**config.mk**
```make
export PLATFORM = asap7
export DESIGN_NAME = instr_fetch
export DESIGN_NICKNAME = d
export VERILOG_FILES = /design/src/rtl/instr_fetch.sv
export SDC_FILE = /design/constraint.sdc
export NUM_CORES = 1
export LEC_CHECK = 0
export ABC_AREA = 1
export BUFFER_PORTS_ARGS = -buffer_cell BUFx3_ASAP7_75t_R
export CAP_MARGIN = 20
export CELL_PAD_IN_SITES_DETAIL_PLACEMENT = 0
export CELL_PAD_IN_SITES_GLOBAL_PLACEMENT = 2
export CORE_ASPECT_RATIO = 1.1
export CORE_MARGIN = 2
export CORE_UTILIZATION = 43
export CORNER = WC
export DETAILED_ROUTE_END_ITERATION = 12
export PLACE_DENSITY = 0.84
export SYNTH_ARGS = -nofsm -noshare
export SYNTH_HDL_FRONTEND = slang
export SYNTH_SLANG_ARGS = --single-unit
```
**constraint.sdc**
```tcl
# times in ps, capacitances in fF
create_clock -name i_clk -period 480 [get_ports i_clk]
set_input_delay 0 -clock i_clk [delete_from_list [all_inputs] [get_ports i_clk]]
set_output_delay 0 -clock i_clk [all_outputs]
set_load 10 [all_outputs]
```
**src/rtl/instr_fetch.sv**
```systemverilog
// -----------------------------------------------------------------------------
// instr_fetch
//   Program loader and instruction fetch unit. A byte-wide loader fills a small
//   program memory (high byte of each word first). Execution then streams
//   memory words to the decoder one per cycle. Jumps and stops insert NOP
//   bubbles.
//
// Parameters
//   NOP_WORD   instruction word issued during bubbles, idle and reset
//   PM_DEPTH   number of 16-bit program memory words (5-bit addressing)
//
// Ports
//   i_clk          clock, all state updates on the rising edge
//   i_rst          synchronous active-high reset
//   i_load         pulse: start program load (honoured in IDLE only)
//   i_start        pulse: run from address 0 (honoured in IDLE only)
//   i_stop         pulse: abort load or run, return to IDLE
//   i_ld_data      loader byte, high byte of each word first
//   i_ld_valid     loader byte valid
//   i_ld_last      marks the low byte of the final program word
//   o_ld_ready     loader may transfer (byte taken on valid && ready)
//   i_jmp          jump request from decoder (combinational from o_instr_out)
//   i_jmp_addr     jump target address
//   o_instr_out    registered instruction word to decoder
//   o_instr_valid  o_instr_out holds a fetched instruction (0 = bubble)
//   o_pc           address of the next word to fetch
//   o_busy         unit is not idle
// -----------------------------------------------------------------------------
module instr_fetch #(
    parameter logic [15:0] NOP_WORD = 16'hA000,
    parameter int          PM_DEPTH = 32
) (
    input  logic        i_clk,
    input  logic        i_rst,
    input  logic        i_load,
    input  logic        i_start,
    input  logic        i_stop,
    input  logic [7:0]  i_ld_data,
    input  logic        i_ld_valid,
    input  logic        i_ld_last,
    output logic        o_ld_ready,
    input  logic        i_jmp,
    input  logic [4:0]  i_jmp_addr,
    output logic [15:0] o_instr_out,
    output logic        o_instr_valid,
    output logic [4:0]  o_pc,
    output logic        o_busy
);

    typedef enum logic [1:0] {
        S_IDLE    = 2'd0,
        S_LOAD_HI = 2'd1,
        S_LOAD_LO = 2'd2,
        S_RUN     = 2'd3
    } state_t;

    state_t      r_state;
    state_t      w_state_next;

    logic [15:0] r_mem [PM_DEPTH];
    logic [4:0]  r_wptr;
    logic [7:0]  r_hi_byte;
    logic [4:0]  r_pc;
    logic [15:0] r_instr;
    logic        r_instr_valid;

    logic        w_accept;
    logic        w_wptr_clr;
    logic        w_hi_we;
    logic        w_mem_we;
    logic        w_start;
    logic        w_fetch;
    logic        w_jump;

    assign o_ld_ready    = (r_state == S_LOAD_HI) || (r_state == S_LOAD_LO);
    assign o_busy        = (r_state != S_IDLE);
    assign o_pc          = r_pc;
    assign o_instr_out   = r_instr;
    assign o_instr_valid = r_instr_valid;

    assign w_accept = o_ld_ready && i_ld_valid;

    always_ff @(posedge i_clk) begin
        if (i_rst) begin
            r_state <= S_IDLE;
        end else begin
            r_state <= w_state_next;
        end
    end

    // Next state plus one-hot strobes that steer the datapath registers below.
    // STOP is checked first in every active state so it beats bytes and jumps.
    always_comb begin
        w_state_next = r_state;
        w_wptr_clr   = 1'b0;
        w_hi_we      = 1'b0;
        w_mem_we     = 1'b0;
        w_start      = 1'b0;
        w_fetch      = 1'b0;
        w_jump       = 1'b0;
        case (r_state)
            S_IDLE: begin
                if (i_load) begin
                    w_state_next = S_LOAD_HI;
                    w_wptr_clr   = 1'b1;
                end else if (i_start) begin
                    w_state_next = S_RUN;
                    w_start      = 1'b1;
                end
            end
            S_LOAD_HI: begin
                if (i_stop) begin
                    w_state_next = S_IDLE;
                end else if (w_accept) begin
                    w_hi_we      = 1'b1;
                    w_state_next = S_LOAD_LO;
                end
            end
            S_LOAD_LO: begin
                if (i_stop) begin
                    w_state_next = S_IDLE;
                end else if (w_accept) begin
                    w_mem_we     = 1'b1;
                    // A full memory ends the load even without LD_LAST.
                    w_state_next = (i_ld_last || (r_wptr == 5'd31)) ? S_IDLE : S_LOAD_HI;
                end
            end
            S_RUN: begin
                if (i_stop) begin
                    w_state_next = S_IDLE;
                end else if (i_jmp && r_instr_valid) begin
                    // Only a real instruction may jump; a bubble cannot.
                    w_jump = 1'b1;
                end else begin
                    w_fetch = 1'b1;
                end
            end
            default: w_state_next = S_IDLE;
        endcase
    end

    // Loader pointer, holding byte, PC and the instruction output register.
    // Anything other than a plain fetch drives a NOP bubble, which covers
    // every non-RUN state as well as jump and stop cycles.
    always_ff @(posedge i_clk) begin
        if (i_rst) begin
            r_wptr        <= 5'd0;
            r_hi_byte     <= 8'd0;
            r_pc          <= 5'd0;
            r_instr       <= NOP_WORD;
            r_instr_valid <= 1'b0;
        end else begin
            if (w_wptr_clr) begin
                r_wptr <= 5'd0;
            end else if (w_mem_we) begin
                r_wptr <= r_wptr + 5'd1;
            end
            if (w_hi_we) begin
                r_hi_byte <= i_ld_data;
            end
            if (w_fetch) begin
                r_instr       <= r_mem[r_pc];
                r_instr_valid <= 1'b1;
                r_pc          <= r_pc + 5'd1;
            end else begin
                r_instr       <= NOP_WORD;
                r_instr_valid <= 1'b0;
                if (w_start) begin
                    r_pc <= 5'd0;
                end else if (w_jump) begin
                    r_pc <= i_jmp_addr;
                end
            end
        end
    end

    // Program memory is never cleared; reset only blocks a same-cycle write.
    always_ff @(posedge i_clk) begin
        if (w_mem_we && !i_rst) begin
            r_mem[r_wptr] <= {r_hi_byte, i_ld_data};
        end
    end

endmodule

```
**asap7_excerpts/config.mk**
```make
# Some lines of asap7/config.mk
# The design's config.mk overrides what is set with ?=.
export DONT_USE_CELLS          = *x1p*_ASAP7* *xp*_ASAP7*
export DONT_USE_CELLS          += SDF* ICG*
export IO_PLACER_H             ?= M4
export IO_PLACER_V             ?= M5
export MIN_ROUTING_LAYER       ?= M2
export MIN_CLK_ROUTING_LAYER   ?= M4
export MAX_ROUTING_LAYER       ?= M7
```
**asap7_excerpts/tech.lef**
```lef
# Some lines of asap7/lef/asap7_tech_1x_201209.lef
LAYER M1
  TYPE ROUTING ;
  DIRECTION VERTICAL ;
  PITCH 0.036 ;
  WIDTH 0.018 ;
END M1
LAYER M2
  TYPE ROUTING ;
  DIRECTION HORIZONTAL ;
  WIDTH 0.018 ;
  PITCH 0.045 0.036 ;
END M2
LAYER M3
  TYPE ROUTING ;
  DIRECTION VERTICAL ;
  PITCH 0.036 ;
  WIDTH 0.018 ;
END M3
LAYER M4
  TYPE ROUTING ;
  DIRECTION HORIZONTAL ;
  PITCH 0.048 ;
  WIDTH 0.024 ;
END M4
LAYER M5
  TYPE ROUTING ;
  DIRECTION VERTICAL ;
  PITCH 0.048 ;
  WIDTH 0.024 ;
END M5
LAYER M6
  TYPE ROUTING ;
  DIRECTION HORIZONTAL ;
  PITCH 0.064 ;
  WIDTH 0.032 ;
END M6
LAYER M7
  TYPE ROUTING ;
  DIRECTION VERTICAL ;
  PITCH 0.064 ;
  WIDTH 0.032 ;
  TYPE ROUTING ;
  DIRECTION VERTICAL ;
END M7
# Some lines of asap7/lef/asap7sc7p5t_28_R_1x_220121a.lef
SITE asap7sc7p5t
  CLASS CORE ;
  SIZE 0.054 BY 0.270 ;
END asap7sc7p5t
```
**asap7_excerpts/setRC.tcl**
```tcl
# Some lines of asap7/setRC.tcl
# Resistance in kohm and capacitance in fF, per um of wire. Final timing uses extracted values instead.
set_layer_rc -layer M2 -resistance 4.62311E-02 -capacitance 1.84542E-01
set_layer_rc -layer M3 -resistance 3.63251E-02 -capacitance 1.53955E-01
set_layer_rc -layer M4 -resistance 2.03083E-02 -capacitance 1.89434E-01
set_layer_rc -layer M5 -resistance 1.93005E-02 -capacitance 1.71593E-01
set_layer_rc -layer M6 -resistance 1.18619E-02 -capacitance 1.76146E-01
set_layer_rc -layer M7 -resistance 1.25311E-02 -capacitance 1.47030E-01
set_wire_rc -signal -resistance 3.23151E-02 -capacitance 1.73323E-01
set_wire_rc -clock -resistance 5.13971E-02 -capacitance 1.44549E-01
```
**asap7_excerpts/cells.lib**
```liberty
/* Parts of the Liberty data used for synthesis and timing (excerpt, values as in the source).
   Cells: for some kinds of gate, the type with the most total area after synthesis. Some cells of
   the worst setup path after layout are included. Some of that path's arcs have their delay table,
   with only the index points near the path's slews and loads. Of an arc's conditions, only those
   that set its delay on the path are kept. The other tables are samples, cut to their first index
   points. Units and nominal conditions, the same in each file, are given once. Everything else is
   left out. */
/* asap7/lib/NLDM/asap7sc7p5t_INVBUF_RVT_SS_nldm_220122.lib.gz */
library (asap7sc7p5t_INVBUF_RVT_SS_nldm_211120) {
  delay_model : table_lookup;
  capacitive_load_unit (1,ff);
  leakage_power_unit : "1pW";
  time_unit : "1ps";
  voltage_unit : "1V";
  input_threshold_pct_fall : 50;
  input_threshold_pct_rise : 50;
  nom_temperature : 100;
  nom_voltage : 0.63;
  output_threshold_pct_fall : 50;
  output_threshold_pct_rise : 50;
  slew_lower_threshold_pct_fall : 10;
  slew_lower_threshold_pct_rise : 10;
  slew_upper_threshold_pct_fall : 90;
  slew_upper_threshold_pct_rise : 90;
  operating_conditions (PVT_0P63V_100C) {
    process : 1;
    temperature : 100;
    voltage : 0.63;
  }
  lu_table_template (delay_template_7x7_x1) {
    variable_1 : input_net_transition;
    variable_2 : total_output_net_capacitance;
  }
  cell (BUFx10_ASAP7_75t_R) {
    area : 0.20412;
    pin (Y) {
      direction : output;
      function : "A";
      max_capacitance : 368.64;
      timing () {
        related_pin : "A";
        timing_sense : positive_unate;
        timing_type : combinational;
        cell_rise (delay_template_7x7_x1) {
          index_1 ("40, 80");
          index_2 ("11.52, 23.04, 46.08, 92.16");
          values ( \
            "45.3719, 53.6975, 69.3095, 99.7632", \
            "57.3726, 65.8428, 81.4263, 111.846" \
          );
        }
      }
    }
    pin (A) {
      direction : input;
      capacitance : 1.12356;
      rise_capacitance : 1.12356;
      fall_capacitance : 1.12334;
    }
  }
  cell (INVx5_ASAP7_75t_R) {
    area : 0.10206;
    pin (Y) {
      direction : output;
      function : "!A";
      max_capacitance : 184.32;
      timing () {
        related_pin : "A";
        timing_sense : negative_unate;
        timing_type : combinational;
        cell_rise (delay_template_7x7_x1) {
          index_1 ("80, 160, 320");
          index_2 ("5.76, 11.52");
          values ( \
            "31.507, 44.2359", \
            "41.8198, 59.3454", \
            "54.6634, 78.8893" \
          );
        }
      }
    }
    pin (A) {
      direction : input;
      capacitance : 2.69779;
      rise_capacitance : 2.69779;
      fall_capacitance : 2.69494;
    }
  }
}
/* asap7/lib/NLDM/asap7sc7p5t_OA_RVT_SS_nldm_211120.lib.gz */
library (asap7sc7p5t_OA_RVT_SS_nldm_211120) {
  lu_table_template (delay_template_7x7_x1) {
    variable_1 : input_net_transition;
    variable_2 : total_output_net_capacitance;
  }
  power_lut_template (power_template_7x7_x1) {
    variable_1 : input_transition_time;
    variable_2 : total_output_net_capacitance;
  }
  cell (OA21x2_ASAP7_75t_R) {
    area : 0.10206;
    pin (Y) {
      direction : output;
      function : "(A1 * B) + (A2 * B)";
      max_capacitance : 92.16;
      timing () {
        related_pin : "B";
        timing_sense : positive_unate;
        timing_type : combinational;
        when : "(A1 * !A2)";
        cell_rise (delay_template_7x7_x1) {
          index_1 ("10, 20");
          index_2 ("1.44, 2.88");
          values ( \
            "32.7354, 38.5181", \
            "35.238, 41.0318" \
          );
        }
      }
    }
    pin (A1) {
      direction : input;
      capacitance : 0.513005;
      rise_capacitance : 0.508331;
      fall_capacitance : 0.513005;
    }
    pin (A2) {
      direction : input;
      capacitance : 0.542924;
      rise_capacitance : 0.542924;
      fall_capacitance : 0.542145;
    }
    pin (B) {
      direction : input;
      capacitance : 0.531608;
      rise_capacitance : 0.531608;
      fall_capacitance : 0.525547;
    }
  }
  cell (OAI21x1_ASAP7_75t_R) {
    area : 0.11664;
    leakage_power () {
      value : 1909.21;
    }
    pin (Y) {
      direction : output;
      function : "(!A1 * !A2) + (!B)";
      max_capacitance : 46.08;
      timing () {
        related_pin : "A2";
        timing_sense : negative_unate;
        timing_type : combinational;
        cell_rise (delay_template_7x7_x1) {
          index_1 ("10, 20, 40");
          index_2 ("1.44, 2.88, 5.76");
          values ( \
            "20.9956, 30.1969, 48.4706", \
            "23.5581, 32.7193, 51.0865", \
            "28.2691, 37.8724, 56.1437" \
          );
        }
      }
      internal_power () {
        related_pin : "B";
        when : "(!A1 * A2)";
        rise_power (power_template_7x7_x1) {
          index_1 ("5, 10, 20");
          index_2 ("0.72, 1.44");
          values ( \
            "0.260313, 0.26357", \
            "0.255686, 0.258936", \
            "0.249446, 0.253824" \
          );
        }
      }
    }
    pin (A1) {
      direction : input;
      capacitance : 1.02824;
      rise_capacitance : 1.02824;
      fall_capacitance : 1.01848;
    }
    pin (A2) {
      direction : input;
      capacitance : 0.874367;
      rise_capacitance : 0.874367;
      fall_capacitance : 0.872499;
    }
    pin (B) {
      direction : input;
      capacitance : 1.16756;
      rise_capacitance : 1.16664;
      fall_capacitance : 1.16756;
    }
  }
}
/* asap7/lib/NLDM/asap7sc7p5t_SEQ_RVT_SS_nldm_220123.lib */
library (asap7sc7p5t_SEQ_RVT_SS_nldm_220123) {
  lu_table_template (delay_template_7x7) {
    variable_1 : input_net_transition;
    variable_2 : total_output_net_capacitance;
  }
  power_lut_template (passive_power_template_7x1) {
    variable_1 : input_transition_time;
  }
  cell (DFFHQNx1_ASAP7_75t_R) {
    area : 0.2916;
    leakage_power () {
      value : 3148.24;
    }
    pin (QN) {
      direction : output;
      function : "IQN";
      max_capacitance : 46.08;
    }
    pin (CLK) {
      direction : input;
      capacitance : 0.446638;
      rise_capacitance : 0.446567;
      fall_capacitance : 0.446638;
      internal_power () {
        when : "(!D * !QN)";
        fall_power (passive_power_template_7x1) {
          index_1 ("5, 10, 20");
          values ( \
            "0.451302, 0.449199, 0.445102" \
          );
        }
      }
    }
    pin (D) {
      direction : input;
      capacitance : 0.524726;
      rise_capacitance : 0.524726;
      fall_capacitance : 0.518657;
    }
    ff (IQN,IQNN) {
      clocked_on : "CLK";
      next_state : "!D";
    }
  }
  cell (DFFHQNx3_ASAP7_75t_R) {
    area : 0.32076;
    pin (QN) {
      direction : output;
      function : "IQN";
      max_capacitance : 92.16;
      timing () {
        related_pin : "CLK";
        timing_sense : non_unate;
        timing_type : rising_edge;
        cell_fall (delay_template_7x7) {
          index_1 ("10, 20, 40");
          index_2 ("5.76, 11.52, 23.04");
          values ( \
            "123.555, 142.097, 169.209", \
            "127.128, 145.661, 172.727", \
            "134.066, 152.595, 179.669" \
          );
        }
      }
    }
    pin (CLK) {
      direction : input;
      capacitance : 0.447474;
      rise_capacitance : 0.447474;
      fall_capacitance : 0.446853;
    }
    pin (D) {
      direction : input;
      capacitance : 0.52504;
      rise_capacitance : 0.52504;
      fall_capacitance : 0.518945;
    }
    ff (IQN,IQNN) {
      clocked_on : "CLK";
      next_state : "!D";
    }
  }
}
/* asap7/lib/NLDM/asap7sc7p5t_SIMPLE_RVT_SS_nldm_211120.lib.gz */
library (asap7sc7p5t_SIMPLE_RVT_SS_nldm_211120) {
  lu_table_template (delay_template_7x7_x1) {
    variable_1 : input_net_transition;
    variable_2 : total_output_net_capacitance;
  }
  cell (NAND2x1_ASAP7_75t_R) {
    area : 0.08748;
    leakage_power () {
      value : 1019.9;
    }
    pin (Y) {
      direction : output;
      function : "(!A) + (!B)";
      max_capacitance : 46.08;
    }
    pin (A) {
      direction : input;
      capacitance : 0.924899;
      rise_capacitance : 0.924899;
      fall_capacitance : 0.89242;
    }
    pin (B) {
      direction : input;
      capacitance : 0.924444;
      rise_capacitance : 0.924352;
      fall_capacitance : 0.924444;
    }
  }
  cell (NOR2x1_ASAP7_75t_R) {
    area : 0.08748;
    pin (Y) {
      direction : output;
      function : "(!A * !B)";
      max_capacitance : 46.08;
      timing () {
        related_pin : "B";
        timing_sense : negative_unate;
        timing_type : combinational;
        cell_fall (delay_template_7x7_x1) {
          index_1 ("10, 20, 40, 80");
          index_2 ("0.72, 1.44");
          values ( \
            "11.8605, 15.5936", \
            "15.4593, 19.281", \
            "20.5977, 25.8017", \
            "27.8939, 35.2207" \
          );
        }
      }
    }
    pin (A) {
      direction : input;
      capacitance : 0.940205;
      rise_capacitance : 0.913092;
      fall_capacitance : 0.940205;
    }
    pin (B) {
      direction : input;
      capacitance : 0.955654;
      rise_capacitance : 0.955654;
      fall_capacitance : 0.953931;
    }
  }
}
```
The excerpt's cells in the synthesized netlist:

Cells by type
* DFFHQNx1: count 549, area 160.088 µm²
* OAI21x1: count 657, area 76.632 µm²
* NAND2x1: count 509, area 44.527 µm²
* NOR2x1: count 130, area 11.372 µm²
* OA21x2: count 63, area 6.430 µm²
* types not in the excerpt (23): count 1402, area 124.120 µm²
* all cells: count 3310, area 423.170 µm²

Cell delays on the worst setup path of the routed design:

Loads are pin plus wire capacitance. Wire resistance can move a delay away from a plain table lookup.

* path type: register to register
* launch clock arrival: 154.0 ps

Arcs
* DFFHQNx3: pins CLK -> QN, edge in and out rise -> fall, wire delay to the input 0.0 ps, input slew 26.6 ps, fanout 6, output load 10.48 fF, arc delay 144.2 ps, arrival at the output 298.1 ps
* INVx5: pins A -> Y, edge in and out fall -> rise, wire delay to the input 0.8 ps, input slew 85.4 ps, fanout 7, output load 8.02 fF, arc delay 37.0 ps, arrival at the output 336.0 ps
* BUFx10: pins A -> Y, edge in and out rise -> rise, wire delay to the input 0.8 ps, input slew 47.4 ps, fanout 25, output load 30.78 fF, arc delay 51.3 ps, arrival at the output 388.0 ps
* OA21x2: pins A1 -> Y, edge in and out rise -> rise, wire delay to the input 18.3 ps, input slew 82.0 ps, fanout 1, output load 0.58 fF, arc delay 48.9 ps, arrival at the output 455.3 ps
* OA21x2: pins B -> Y, edge in and out rise -> rise, wire delay to the input 0.0 ps, input slew 15.4 ps, fanout 1, output load 1.31 fF, arc delay 33.5 ps, arrival at the output 488.8 ps
* NOR2x1: pins B -> Y, edge in and out rise -> fall, wire delay to the input 0.2 ps, input slew 20.5 ps, fanout 1, output load 1.31 fF, arc delay 18.7 ps, arrival at the output 507.7 ps
* OAI21x1: pins A2 -> Y, edge in and out fall -> rise, wire delay to the input 0.2 ps, input slew 27.0 ps, fanout 1, output load 4.70 fF, arc delay 45.2 ps, arrival at the output 553.1 ps
* NOR2x1: pins A -> Y, edge in and out rise -> fall, wire delay to the input 2.5 ps, input slew 86.3 ps, fanout 1, output load 1.38 fF, arc delay 39.4 ps, arrival at the output 595.0 ps
* NOR2x1: pins A -> Y, edge in and out fall -> rise, wire delay to the input 0.2 ps, input slew 38.2 ps, fanout 1, output load 0.64 fF, arc delay 21.3 ps, arrival at the output 616.5 ps

* arrival time: 616.6 ps
* data required time: 607.6 ps
* path slack: -8.9 ps

==> parameters.txt <==
Parameter                              Value

Setup path
  CP max FO ... 25
  Required time of the critical path ... 608 ps
  Slowest-stage cell, CP ... DFFHQNx3
  CP Class ... register to register
  Critical path data arrival time ... 617 ps
  CP most frequent cell ... NOR2x1
  Worst stage delay on the critical path ... 144 ps
  CP Launch Type ... register
  Cells along the critical path ... INVx5 -> BUFx10 -> OA21x2 -> OA21x2 -> NOR2x1 -> OAI21x1 -> NOR2x1 -> NOR2x1
  Critical path capture point type ... register

Place
  Half-perimeter wire length after placement ... 6920 um
  Instance area after placement ... 419 um2
  Port buffer count ... 44
  Final Wtd Congestion ... 0.580

Yosys
  Post-synthesis adder-cell area fraction ... 0%
  Main combinational cell family by area after synthesis ... compound AO/OA/AOI/OAI gates
  Post-synth top cells ... 657 x OAI21x1, 549 x DFFHQNx1, 543 x INVx1
  Count of yosys warnings during synthesis ... 1
  Mean post-synth cell area ... 0.128 um2
  Simple-Gate Fraction of Synth Area ... 18.5%
  Dominant cell type by area after synthesis ... DFFHQNx1
  Synthesized instance count ... 3310
  Count leader, synth ... OAI21x1
  Number of unique standard cell types used by synthesis ... 28
  Fraction of synthesized cell area taken by the top area cell type ... 37.8%
  Area of the mapped netlist ... 423 um2
  Async set-reset flop share out of synthesis ... 0%
  Register area share after synthesis ... 37.8%
  Syn nets ... 3331
  Leading cell types by total area after synthesis ... DFFHQNx1 38%, OAI21x1 18%, NAND2x1 11%
  XOR/XNOR Fraction of Synth Area ... 0.0758%
  Top flip-flop cell by instance count after synthesis ... DFFHQNx1
  Count of state elements after synthesis ... 549
  Compound-Gate Fraction of Synth Area ... 29.7%

Run
  Number of maximum-capacitance constraint violations ... 0

Route
  Average vias per placed instance ... 7.39
  Post-detailed-route DRC marker count ... 0
  First-pass iteration count of the detailed router ... 3
  Final routed wire length divided by cell count ... 2.73 um
  Overall via count from detail_route ... 27268
  DRC marker count from the first detailed-route iteration ... 346
  Post-route ant nets ... 0
  Sum of routed wire length over all layers ... 10100 um

Floorplanning
  Number of standard-cell rows in the floorplan ... 121
  Die Span Y ... 36.9 um
  Total Die Area ... 1250 um2
  Total I/O pin count ... 45
  Starting density of the core ... 43.5%
  Core region area ... 974 um2
  Die X-Extent ... 33.9 um

Global routing
  Number of global-route vias before repair ... 24148
  Pin count of the biggest net entering global routing ... 45
  Overall routing resource usage ... 9.50%
  First-pass GRT wire length ... 14800 um
  Remaining Overflow, GRT ... 0

Power
  Power per standard cell area ... 5580 nW/um2
  Peak VDD IR ... 3.16 mV
  Leakage power summed over all cells ... 6200 nW

Clock network
  Sinks on the clock net ... 549
  Root buffer cell ... BUFx8
  H-tree levels ... 1
  Clock slew seen by the registers of the worst setup and hold paths ... 27 ps
  Clock tree from TritonCTS ... built
  Number of buffers created by CTS ... 31
  Deepest clock path buffer count ... 3
  Insertion delay to the later sink of the worst-skew pair ... 155 ps

STA
  Number of endpoints with negative hold slack in the final report ... 0
  Setup skew after layout ... 18.2 ps
  Final number of setup-violating endpoints ... 3
  WHS ... 9.44 ps
  Final worst path period share ... 102%
  Final max-slew violation count ... 0
  Transition time at the pin with the least slew margin ... 245 ps
  Min Clock Period, post-route ... 489 ps
  Final worst slack ... -8.94 ps
  Highest Clock Rate ... 2050 MHz
  Setup repair after global routing missed its margin ... true
  Slew Limit Headroom ... 23.6%

Final layout
  Synthesis-to-finish area growth ... 4.27%
  Finished layout cell area ... 441 um2
  Share of cells above drive strength 1 ... 17.8%
  Final core area utilization ... 45.3%
  Post-layout net count ... 3383
  Number of antenna repair diodes ... 0
  Fill cell count ... 4811

Run status
  Violated checks ... setup timing
  Status ... finished, violations left

Hold path
  Class of the tightest hold or removal check ... input pin to register
## path summary, 6_finish.rpt
| check | startpoint | end | slack (ps) | cells past startpoint |
|---|---|---|---|---|
| worst max register to register | o_pc[0]$_SDFFE_PP0P_ | o_instr_out[6]$_SDFF_PP0_ | -9 | 8 |
| worst max-delay path | o_pc[0]$_SDFFE_PP0P_ | o_instr_out[6]$_SDFF_PP0_ | -9 | 8 |
| worst min-delay path | i_ld_data[0] | r_hi_byte[0]$_SDFFE_PP0P_ | 9 | 6 |
| worst min register to register | r_mem[16][9]$_DFFE_PP_ | r_mem[16][9]$_DFFE_PP_ | 78 | 1 |
## placed cells by master (no fill, tap or decap), types with 6 or more instances in the layout
master | netlist | final
INVx2 | 0 | 10
BUFx5 | 3 | 10
NOR2x1 | 130 | 129
AO21x1 | 107 | 107
BUFx4f | 28 | 8
BUFx10 | 0 | 11
OR3x1 | 45 | 44
BUFx6f | 56 | 57
AOI21x1 | 167 | 167
BUFx2 | 131 | 162
AND2x2 | 60 | 60
OAI21x1 | 657 | 657
OAI22x1 | 26 | 26
NAND2x2 | 66 | 67
OA21x2 | 63 | 63
NAND2x1 | 509 | 508
OA211x2 | 8 | 8
DFFHQNx1 | 549 | 536
AOI211x1 | 49 | 49
AND4x1 | 14 | 14
NOR3x1 | 10 | 10
BUFx16f | 0 | 28
BUFx3 | 35 | 78
INVx3 | 0 | 7
INVx1 | 543 | 528
AND3x1 | 6 | 6
DFFHQNx2 | 0 | 9
## cell families (layout without fill, tap and decap cells)
kind of cell | after synthesis | in the layout
buf+inv | 839 | 916
flops | 549 | 549
simple gates | 841 | 841
xor+xnor | 2 | 2
compound gates | 1079 | 1079
## what timing repair did
action                                  4_1_cts  5_1_grt
pin swaps                                     0       10
endpoints found under the setup margin        7       45
hold endpoints to repair                    168        0
hold buffers                                102        0
setup buffers                                 0        2
gates resized for setup                       8       37
## stage by stage
step           power (mW)  cells  setup WS, ps  setup TNS [ps]
3_3_place_gp         1.69   3528         -10.0           -10.0
2_1_floorplan        1.58   3310          47.9               0
6_report             2.46   3690         -8.94           -13.3
5_1_grt              2.53   3690         -17.0           -54.1
4_1_cts              2.47   3688         -4.19           -7.57
3_5_place_dp         1.69   3528         -8.30           -8.31
## flip-flops by register name, summed over array words and instances (netlist names)
name           cells
o_instr_out       16
o_instr_valid      1
r_state            2
o_pc               5
r_mem            512
r_hi_byte          8
r_wptr             5
## worst max-delay path, delay by kind of cell (launching register included)
family	cells	cell delay (ps)
DFF	1	144
buffers and inverters	2	88
AOI/OAI and AO/OA	3	128
and+or+nand+nor	3	79
## metal layers
layer,global-route usage (%),vias up,wire (um),share of wire (%)
M1,-,10475,-,-
M6,0,0,0,0
M5,1.49,0,210,2.1
M4,1.36,121,770,7.6
M3,20.6,1180,5170,51
M2,22.3,15492,3930,39
M7,0,-,0,0
## report_power, final
part	internal [mW]	switching (mW)	leakage (nW)
registers	1.10	0.0228	1420
logic	0.197	0.347	4520
clock network	0.412	0.379	264
total	1.71	0.749	6200
## cell type report
cell class	count	area (um2)	share of cell area [%]
clock buffer	50	12.0	2.71
multi-input combinational	1922	204	46.3
timing repair buffer	314	30.8	6.97
tap	303	8.84	2.00
inverter	544	24.2	5.48
clock inverter	8	0.729	0.165
sequential	549	160	36.3
Note: power is estimated with default switching activity, not from simulation.
